$ cat src/rtl/resistor_capacitor_low_pass_filter_oversampled.sv
// First-order RC low-pass filter, y += alpha*(x - y), run OVERSAMPLE times per
// audio sample with the input linearly interpolated between the previous and
// current sample. One multiply path serves every sub-step, using the idle
// clocks between audio_clk_en strobes.
//
// state  | meaning
// -------+-------------------------------------------------------------
// S_IDLE | waiting for audio_clk_en; out holds the last filtered value
// S_STEP | one sub-step per clock; out updates on the last sub-step
module resistor_capacitor_low_pass_filter_oversampled #(
    parameter int CLOCK_RATE   = 50000000,
    parameter int SAMPLE_RATE  = 48000,
    parameter int R            = 10000,
    parameter int C_35_SHIFTED = 344,
    parameter int OVERSAMPLE   = 8
) (
    input  logic        i_clk,
    input  logic        i_reset,
    input  logic        i_audio_clk_en,
    input  logic [15:0] i_in,
    output logic [15:0] o_out,
    output logic        o_busy,
    output logic        o_overrun
);

    localparam longint DELTA_T_32 = (64'sd1 <<< 32) / (longint'(SAMPLE_RATE) * OVERSAMPLE);
    localparam longint RC_32      = (longint'(R) * C_35_SHIFTED) >>> 3;
    localparam longint ALPHA_16   = (DELTA_T_32 <<< 16) / (RC_32 + DELTA_T_32);
    localparam int     LOG2_OS    = $clog2(OVERSAMPLE);
    localparam logic signed [17:0] ALPHA_C = 18'(ALPHA_16);
    localparam logic [5:0]         K_LAST  = 6'(OVERSAMPLE - 1);

    // Sub-steps must fit between strobes, and the interpolation relies on a shift.
    if (OVERSAMPLE < 1 || OVERSAMPLE > 64 ||
        OVERSAMPLE > CLOCK_RATE / SAMPLE_RATE - 1 ||
        (OVERSAMPLE & (OVERSAMPLE - 1)) != 0) begin : g_bad_oversample
        $error("OVERSAMPLE must be a power of two in 1..64 and below CLOCK_RATE/SAMPLE_RATE");
    end

    typedef enum logic {S_IDLE, S_STEP} state_t;

    state_t             r_state;
    state_t             w_next_state;
    logic signed [31:0] r_acc;
    logic signed [15:0] r_cur;
    logic signed [15:0] r_prev;
    logic        [5:0]  r_k;
    logic        [15:0] r_out;
    logic               r_overrun;

    logic               w_load;
    logic               w_step;
    logic               w_last;
    logic               w_ovr;
    logic signed [16:0] w_diff;
    logic signed [7:0]  w_kp1;
    logic signed [24:0] w_scaled;
    logic signed [17:0] w_interp;
    logic signed [17:0] w_x;
    logic signed [34:0] w_err;
    logic signed [52:0] w_prod;
    logic signed [31:0] w_acc_next;
    logic signed [16:0] w_q;
    logic        [15:0] w_sat;

    // State register; reset abandons any sub-steps in progress.
    always_ff @(posedge i_clk) begin
        if (i_reset) r_state <= S_IDLE;
        else         r_state <= w_next_state;
    end

    // Next state and per-cycle control strobes.
    always_comb begin
        w_next_state = r_state;
        w_load       = 1'b0;
        w_step       = 1'b0;
        w_last       = 1'b0;
        w_ovr        = 1'b0;
        case (r_state)
            S_IDLE: begin
                if (i_audio_clk_en) begin
                    w_load       = 1'b1;
                    w_next_state = S_STEP;
                end
            end
            S_STEP: begin
                if (i_audio_clk_en) begin
                    // A strobe while busy restarts the sweep from the new pair; acc is kept.
                    w_load = 1'b1;
                    w_ovr  = 1'b1;
                end else begin
                    w_step = 1'b1;
                    if (r_k == K_LAST) begin
                        w_last       = 1'b1;
                        w_next_state = S_IDLE;
                    end
                end
            end
            default: w_next_state = S_IDLE;
        endcase
    end

    // Shared datapath: interpolated input, one filter update, rounded/saturated output.
    always_comb begin
        w_diff     = {r_cur[15], r_cur} - {r_prev[15], r_prev};
        w_kp1      = $signed({2'b00, r_k}) + 8'sd1;
        w_scaled   = 25'(w_diff) * 25'(w_kp1);
        w_interp   = 18'($signed({{2{r_prev[15]}}, r_prev}) + (w_scaled >>> LOG2_OS));
        w_x        = (r_k == K_LAST) ? $signed({{2{r_cur[15]}}, r_cur}) : w_interp;
        w_err      = $signed({w_x[17], w_x, 16'h0000}) - $signed({{3{r_acc[31]}}, r_acc});
        w_prod     = 53'(ALPHA_C) * 53'(w_err);
        w_acc_next = 32'(r_acc + (w_prod >>> 16));
        w_q        = 17'(($signed({w_acc_next[31], w_acc_next}) + 33'sd32768) >>> 16);
        if (w_q > 17'sd32767)       w_sat = 16'h7FFF;
        else if (w_q < -17'sd32768) w_sat = 16'h8000;
        else                        w_sat = w_q[15:0];
    end

    // Sample capture, accumulator, sub-step counter and registered outputs.
    always_ff @(posedge i_clk) begin
        if (i_reset) begin
            r_acc     <= '0;
            r_cur     <= '0;
            r_prev    <= '0;
            r_k       <= '0;
            r_out     <= '0;
            r_overrun <= 1'b0;
        end else begin
            r_overrun <= w_ovr;
            if (w_load) begin
                r_prev <= r_cur;
                r_cur  <= $signed(i_in);
                r_k    <= '0;
            end else if (w_step) begin
                r_acc <= w_acc_next;
                r_k   <= r_k + 6'd1;
                if (w_last) r_out <= w_sat;
            end
        end
    end

    assign o_out     = r_out;
    assign o_busy    = (r_state == S_STEP);
    assign o_overrun = r_overrun;

endmodule
$ cat config.mk
export PLATFORM = ihp-sg13g2
export DESIGN_NAME = resistor_capacitor_low_pass_filter_oversampled
export DESIGN_NICKNAME = d
export VERILOG_FILES = /design/src/rtl/resistor_capacitor_low_pass_filter_oversampled.sv
export SDC_FILE = /design/constraint.sdc
export NUM_CORES = 1
export LEC_CHECK = 0
export BUFFER_PORTS_ARGS = -buffer_cell sg13g2_buf_2
export CORE_ASPECT_RATIO = 2
export CORE_MARGIN = 20
export CORE_UTILIZATION = 55
export DETAILED_ROUTE_END_ITERATION = 7
export GPL_ROUTABILITY_DRIVEN = 0
export PLACE_DENSITY = 0.7
export SYNTH_ARGS = -nofsm -noshare
export SYNTH_HDL_FRONTEND = slang
export SYNTH_SLANG_ARGS = --single-unit
$ cat constraint.sdc
create_clock -name i_clk -period 18 [get_ports i_clk]
set_input_delay 1.8 -clock i_clk [delete_from_list [all_inputs] [get_ports i_clk]]
set_output_delay 1.8 -clock i_clk [all_outputs]
set_load 0.05 [all_outputs]
; Word level (Yosys, flattened, before mapping)
; Cells that the tools add are included.
[classes]
addsub = 7
n_mul = 2
magnitude_cmp = 2
n_eq_ne = 1
n_mux = 12
bitwise_logic = 2
n_reduce_logical = 4
[ops]
columns = cell, n
row1 = $mul 12x35->47 const A, 1
row2 = $sub 34x32->35, 1
row3 = $add 32x17->33 const B, 1
row4 = $add 32x31->32, 1
row5 = $mux 16, 2
row6 = $mul 17x8->21, 1
row7 = $add 16x18->18, 1
row8 = $mux 18, 1
row9 = $gt 17x16->1 const B, 1
row10 = $lt 17x16->1 const B, 1
row11 = $sub 16x16->17, 1
row12 = $mux 1, 8
row13 = $add 6x1->7 const B, 1
row14 = $add 6x1->6 const B, 1
row15 = $eq 6x3->1 const B, 1
row16 = $reduce_or 2->1, 2
row17 = $reduce_and 3->1, 1
row18 = $not 1->1, 2
row19 = $pmux 1 s2, 1
row20 = $reduce_and 2->1, 1
[totals]
register_bits = 88
out_inout_bits = 18
wordCells = 37

; Longest topological paths before layout
; Gate-level depths: netlist of the first run.
[logic_depth]
depth_word = 11
depth_mapped = 83
depth_no_buf = 53

; Least setup slack after synthesis of the first run
; Ideal clock, no wire load.
[synth_path]
path_type = register to register
startpoint = register r_prev[0]
endpoint = register r_out[10], in the netlist o_out[10]
arrival_ns = 8.565
path_slack_ns = 9.297
stages_incl_launch_ff = 75
n_path_buf = 23
synth_period_minus_slack_ns = 8.703
path_cell_list = dfrbpq_1 > buf_16 > nor2b_2 > buf_8 > o21ai_1 > buf_4 > a21o_1 > buf_8 > a221oi_1 > buf_4 > mux2_1 > buf_2 > nor3_1 > or3_1 > buf_4 > a21o_1 > buf_4 > nand2_1 > [... 39 more ...] > o21ai_1 > a21oi_1 > o21ai_1 > a22oi_1 > nand3_1 > a21o_1 > buf_4 > o21ai_1 > a221oi_1 > nor4_2 > a21o_1 > a221oi_1 > or3_1 > a221oi_1 > a21oi_2 > buf_8 > buf_16 > a221oi_1
[synth_via]
elab_chain_cells = 11
[synth_rtl]
columns = item, line_no
row1 = "start, declared", 46  ; logic signed [15:0] r_prev;
row2 = "start signal, assigned", 131  ; r_prev <= r_cur;
row3 = $sub 16x16->17, 105  ; w_diff = {r_cur[15], r_cur} - {r_prev[15], r_prev};
row4 = $mul 17x8->21, 107  ; w_scaled = 25'(w_diff) * 25'(w_kp1);
row5 = $add 16x18->18 (*), 108  ; w_interp = 18'($signed({{2{r_prev[15]}}, r_prev}) + (w_scaled >>> LOG2_OS));
row6 = $mux 18 (*), 109  ; w_x = (r_k == K_LAST) ? $signed({{2{r_cur[15]}}, r_cur}) : w_interp;
row7 = $sub 34x32->35 (*), 110  ; w_err = $signed({w_x[17], w_x, 16'h0000}) - $signed({{3{r_acc[31]}}, r_acc});
row8 = $mul 12x35->47 (*), 111  ; w_prod = 53'(ALPHA_C) * 53'(w_err);
row9 = $add 32x31->32 (*), 112  ; w_acc_next = 32'(r_acc + (w_prod >>> 16));
row10 = $add 32x17->33 (*), 113  ; w_q = 17'(($signed({w_acc_next[31], w_acc_next}) + 33'sd32768) >>> 16);
row11 = $lt 17x16->1, 115  ; else if (w_q < -17'sd32768) w_sat = 16'h8000;
row12 = $mux 16, 115
row13 = $mux 16 (*), 114  ; if (w_q > 17'sd32767) w_sat = 16'h7FFF;
row14 = "end signal, assigned", 137  ; if (w_last) r_out <= w_sat;
row15 = "end, declared", 48  ; logic [15:0] r_out;
; Mark *: on every way between the ends. The rest lies on a longest branch, timed or not.
; A chain may end at the register's enable or synchronous reset.

; Worst setup path after layout of the first run
[layout_path]
startpoint = register r_cur[0]
endpoint = register r_out[1], in the netlist o_out[1]
[layout_via]
elab_chain_cells = 11
[layout_rtl]
columns = item, line_no
row1 = "start, declared", 45  ; logic signed [15:0] r_cur;
row2 = "start signal, assigned", 132  ; r_cur <= $signed(i_in);
row3 = $sub 16x16->17, 105
row4 = $mul 17x8->21, 107
row5 = $add 16x18->18, 108
row6 = $mux 18 (*), 109
row7 = $sub 34x32->35 (*), 110
row8 = $mul 12x35->47 (*), 111
row9 = $add 32x31->32 (*), 112
row10 = $add 32x17->33 (*), 113
row11 = $lt 17x16->1, 115
row12 = $mux 16, 115
row13 = $mux 16 (*), 114
; Marks and branches as above.

==> out/results.ini, run 1 <==
[outcome]
status = finished, violations left
violations = fanout limit

[detailed_routing]
drtIter0Drc = 4349
via_per_inst = 7.43
detail-route-antenna-nets = 0
metal3WireLength_um = 45300
wl_metal2_um = 80500
wl_metal4_um = 40300
route.detailed.drc = 0
wire_per_inst_um = 29.9
finalWirelength_um = 166000
first_pass_iters = 5
via_count = 41352

[synthesis]
yosys_warnings = 1
synth_area_per_cell_um2 = 10.7
syn_area_um2 = 63100
synth_top_area_share_pct = 12.1
yosysMostFrequentCell = nand2_1
synthTopCellsByArea = xnor2_1, o21ai_1, a21oi_1
ys_seq_area_share_pct = 6.83
yosys_most_used_dff = dfrbpq_1
synth_top_area_cell = xnor2_1
yosysUniqueCellTypes = 44
ys_top_cells_by_count = nand2_1, nor2_1, o21ai_1, xnor2_1, a21oi_1
synth-seq-cells = 88
synth_cells = 5916

[timing]
worst_slew_pin_slew_ns = 0.862
skew_ns = 0.00980
hold_violations = 0
drv_fanout = 1
period_share_pct = 68.3
drv_slew = 0
fin_crit_ns = 12.30
fmax_mhz = 81.3
max_slew_margin_pct = 65.6
rsz0062_at_grt = no
setup_viol = 0
tns_ns = 0

[cts]
ctsLongestPathBuffers = 2
cts_sinks = 88
hold_buffers = 0
cts_tree = done
numCtsBuffers = 17
path_clk_slew_ns = 0.03
cts-htree-levels = 4
clkLatencyLatePin_ns = 0.23
cts_setup_buffers = 0
clockRootBuffer = buf_16
cts_resized = 0

[critical_path]
arrival_ns = 12.38
critPathMostFrequentCell = a221oi_1
slowest_delay_ns = 0.73
worstSetupPathType = register to register
cp.required_ns = 18.08
critPathMaxFanout = 8
end_kind = register
crit_path_start_kind = register
cp_slowest_cell = nor4_1

[die]
io_pins = 37
nWellTaps = 0
die_x_um = 280
core_area_um2 = 114000
dieArea_um2 = 145000
start_util_pct = 55.4
fp-row-count = 126
die_h_um = 519

[global_routing]
grt_overflow_total = 0
grt_pass1_wl_um = 246000
grt_max_degree = 17
grt_pass1_vias = 34444
antenna_found_initial = 0
grt_usage_pct = 14.5

[placed_design]
hpwlAfterDp_um = 144000
placed_cell_area_um2 = 58300
port_buffers = 36

[min_path]
hold_path.class = register to register

[layout]
final.fill_count = 7319
area_growth_pct = -6.32
multi_input_area_um2 = 49600
drive_above_1_share_pct = 2.25
regArea_um2 = 4310
fin_area_um2 = 59100
antennaDiodeCount = 0
final_nets = 5579

[run]
cap_violations = 0

==> per-layer routing <==
metal,vias up,track usage (%),share of wire (%)
Metal5,-,0,0.094
Metal4,66,7.77,24
Metal3,3419,13.4,27
Metal2,18513,40.1,48
Metal1,19354,-,-
==> path summary, 6_finish.rpt <==
kind / start / depth (start not counted) / slack, ns / end
max: r_cur[0] / 53 / 5.70 / o_out[1]
min: o_out[6] / 2 / 0.30 / o_out[6]
max reg2reg: r_cur[0] / 53 / 5.70 / o_out[1]
min reg2reg: o_out[6] / 2 / 0.30 / o_out[6]
==> cell type report <==
type | instances | share of cell area, %
multi-input cells | 4820 | 83.9
clock buffers | 17 | 1.30
flip-flops and latches | 88 | 7.29
repair buffers | 399 | 5.01
inverters | 146 | 1.36
tie cells | 88 | 1.08
clock inverters | 8 | 0.0737
==> worst max-delay path, delay by kind of cell (launching register included) <==
kind / cells / cell delay, ns
XOR/XNOR: 6 / 1.11
buffers and inverters: 2 / 0.39
AND/OR/NAND/NOR: 20 / 4.63
AO/OA/AOI/OAI: 25 / 5.80
flip-flops: 1 / 0.23
==> registers in the layout, summed over array words and instances (netlist names) <==
signal and count:
r_k 6, r_prev 16, r_cur 16, o_overrun 1
o_busy 1, r_acc 32, o_out 16
==> cell families after synthesis <==
| logic type | count (synthesis) | share of synthesized area [%] |
|---|---|---|
| buffers and inverters | 1007 | 14.6 |
| xor gates and xnor gates | 673 | 15.5 |
| AOI/OAI and AO/OA | 1562 | 25.7 |
| and+or+nand+nor | 2484 | 34.5 |
| other | 1 | 0.0115 |
| DFF | 88 | 6.83 |
| muxes | 101 | 2.94 |
==> cell usage in the layout (no fill, tap or decap), types with 2 or more instances in the layout <==
cell type	count
nand2_1	595
nor2_1	571
o21ai_1	555
xnor2_1	525
a21oi_1	483
buf_1	363
nand3_1	274
a21o_1	188
a221oi_1	180
nor3_1	180
and2_1	160
nand2b_1	159
inv_1	150
xor2_1	148
a22oi_1	134
mux2_1	99
dfrbpq_1	88
tiehi	88
or2_1	85
nand4_1	81
nor2b_1	66
nor4_1	64
and3_1	63
or3_1	57
buf_2	36
and4_1	34
or4_1	27
nand3b_1	23
a21oi_2	18
buf_16	17
nor3_2	12
nand2_2	11
nor2_2	8
nor4_2	6
nor2b_2	5
a21o_2	4
inv_2	3
and3_2	2
==> metrics by stage <==
| stage | setup slack (ns) | cells | hold WS (ns) | util, % |
|---|---|---|---|---|
| floorplan | 9.30 | 6003 | 0.289 | - |
| global placement | 6.37 | 5541 | 0.293 | 51.2 |
| detailed placement | 5.94 | 5541 | 0.299 | 51.2 |
| CTS | 5.89 | 5566 | 0.309 | 51.9 |
| global route | 4.72 | 5566 | 0.327 | 51.9 |
| finish | 5.70 | 5566 | 0.304 | 51.9 |
Power of run 1 is not shown: default switching activity piles up to over one toggle a cycle in this logic, so the estimate is an artifact.
==> run 2: changes to the inputs <==
--- a/config.mk
+++ b/config.mk
@@ -5,6 +5,7 @@
 export SDC_FILE = /design/constraint.sdc
 export NUM_CORES = 1
 export LEC_CHECK = 0
+export ABC_AREA = 1
 export BUFFER_PORTS_ARGS = -buffer_cell sg13g2_buf_2
 export CORE_ASPECT_RATIO = 2
 export CORE_MARGIN = 20
==> constraint.sdc (replaced) <==
create_clock -name i_clk -period 11.9 [get_ports i_clk]
set_input_delay 1.19 -clock i_clk [delete_from_list [all_inputs] [get_ports i_clk]]
set_output_delay 1.19 -clock i_clk [all_outputs]
set_load 0.05 [all_outputs]
==> run 2 against run 1 <==
The flow still finishes with violations (fanout limit). Via count down 38%. Fmax grew 34%. Register-to-register slack lost 3.0 ns. Clock skew is 0.014 ns higher. Non-clock buffer count is 293 lower. Count of clock-buffer cells in the layout unchanged. Routed wire length down 44%. Synthesized cell count decreased by 27%. First-iteration DRC count decreased by 56%.
==> out/results.ini, run 2 <==
[timing]
period_share_pct = 77.3
fmax_mhz = 109
worst_slew_pin_slew_ns = 0.490
drv_slew = 0
fin_crit_ns = 9.20
tns_ns = 0
drv_fanout = 1
setup_viol = 0
rsz0062_at_grt = no
hold_violations = 0
max_slew_margin_pct = 80.4
skew_ns = 0.0239

[layout]
max_flop_register = r_acc
final.fill_count = 5198
drive_above_1_share_pct = 11.6
area_growth_pct = -2.64
layout_common_cells = nand2_1, nand3_1, inv_1
final_nets = 4317
largest_reg_flops = 32
multi_input_area_um2 = 32000
fin_cells = 4304
antennaDiodeCount = 0
regArea_um2 = 4310
final_common_cell = nand2_1

[critical_path]
worstSetupPathType = register to register
reg2reg_slack_ns = 2.70
critPathMaxFanout = 8
slowest_delay_ns = 0.33
crit_path_start_kind = register
cp.required_ns = 12.02
end_kind = register
arrival_ns = 9.32
cp_slowest_cell = nand3_1

[detailed_routing]
first_pass_iters = 5
route.detailed.drc = 0
detail-route-antenna-nets = 0
drtIter0Drc = 1894
via_per_inst = 5.99
finalWirelength_um = 92900
via_count = 25778
wire_per_inst_um = 21.6

[synthesis]
synth_top_area_cell = nand2_1
yosys_warnings = 1
synth_top_area_share_pct = 17.8
syn_area_um2 = 43100
synth_cells = 4313
yosys_most_used_dff = dfrbpq_1
synthTopCellsByArea = nand2_1, nand3_1, xnor2_1
synth-seq-cells = 88
yosysMostFrequentCell = nand2_1
ys_seq_area_share_pct = 10.0
ys_top_cells_by_count = nand2_1, nand3_1, inv_1, xnor2_1, nand2_2
synth_area_per_cell_um2 = 9.99
yosysUniqueCellTypes = 34

[cts]
cts_tree = done
path_clk_slew_ns = 0.03
cts_resized = 0
hold_buffers = 0
numCtsBuffers = 17
clkLatencyLatePin_ns = 0.24
cts_sinks = 88
ctsLongestPathBuffers = 2
cts_setup_buffers = 0
cts-htree-levels = 4
clockRootBuffer = buf_16

[global_routing]
grt_pass1_wl_um = 143000
antenna_found_initial = 0
grt_max_degree = 17
metal2_usage_pct = 36.6
metal3_usage_pct = 10.7
grt_usage_pct = 11.7
gr-max-usage-layer = Metal2
grt_pass1_vias = 21956
grtUsagemetal4_pct = 2.71
grt_overflow_total = 0

[outcome]
status = finished, violations left
violations = fanout limit

[placed_design]
port_buffers = 36
dp.cells = 4279
hpwlAfterDp_um = 81900

[die]
nWellTaps = 0
start_util_pct = 55.4
core_area_um2 = 77700
io_pins = 37
dieArea_um2 = 104000
fp-row-count = 104
die_x_um = 238
die_h_um = 436

[run]
cap_violations = 0

[min_path]
hold_path.class = register to register

==> run 2: changes by cell type after synthesis, moves of 180 or more <==
cell / delta
buf_2: -181
nand3_1: +314
nor2_1: -306
buf_1: -400
nand2_2: +276
inv_1: +393
nand2_1: +460
xnor2_1: -218
a221oi_1: -180
o21ai_1: -399
a21oi_1: -230
==> run 2: path summary, 6_finish.rpt <==
kind | start | endpoint | cells after the start
hold reg to reg | r_cur[6] | r_cur[6] | 2
setup reg to reg | r_k[1] | o_out[1] | 74
setup / recovery | r_k[1] | o_out[1] | 74
hold / removal | r_cur[6] | r_cur[6] | 2
==> run 2: layout make-up <==
| class | count | share of cell area (%) |
|---|---|---|
| Clock buffer | 17 | 1.84 |
| Clock inverter | 8 | 0.104 |
| Inverter | 583 | 7.91 |
| Multi-Input combinational cell | 3414 | 76.4 |
| Sequential cell | 88 | 10.3 |
| Tie cell | 88 | 1.52 |
| Timing Repair Buffer | 106 | 1.99 |
==> run 2: kinds of logic (layout without fill, tap and decap cells) <==
| family | Yosys count | in the layout | share of synthesized area [%] |
|---|---|---|---|
| buf+inv | 810 | 714 | 15.6 |
| compound gates | 486 | 486 | 10.8 |
| other cells | 1 | 88 | 0.0168 |
| flops | 88 | 88 | 10.0 |
| xor+xnor | 412 | 412 | 13.9 |
| simple gates | 2516 | 2516 | 49.7 |
==> run 2: metrics by stage <==
stage / hold slack, ns / setup slack [ns] / util [%] / area, um2
finish: 0.308 / 2.70 / 54.0 / 42000
global route: 0.330 / 1.71 / 54.0 / 42000
CTS: 0.310 / 2.76 / 54.0 / 42000
detailed placement: 0.301 / 2.78 / 52.9 / 41100
global placement: 0.300 / 2.93 / 52.9 / 41100
floorplan: 0.279 / 5.10 / - / 43700
==> run 2: worst max-delay path, delay by kind of cell, from the launching register on <==
family | cells | cell delay [ns]
flops | 1 | 0.23
xor+xnor | 7 | 1.32
buf+inv | 7 | 1.29
simple gates | 59 | 5.96
compound gates | 1 | 0.23
==> run 2: metal layers <==
| metal | routed length (um) | vias up |
|---|---|---|
| Metal5 | 0 | - |
| Metal1 | - | 13356 |
| Metal4 | 14600 | 0 |
| Metal2 | 54200 | 11097 |
| Metal3 | 24100 | 1325 |
Power of run 2 is left out for the same reason.
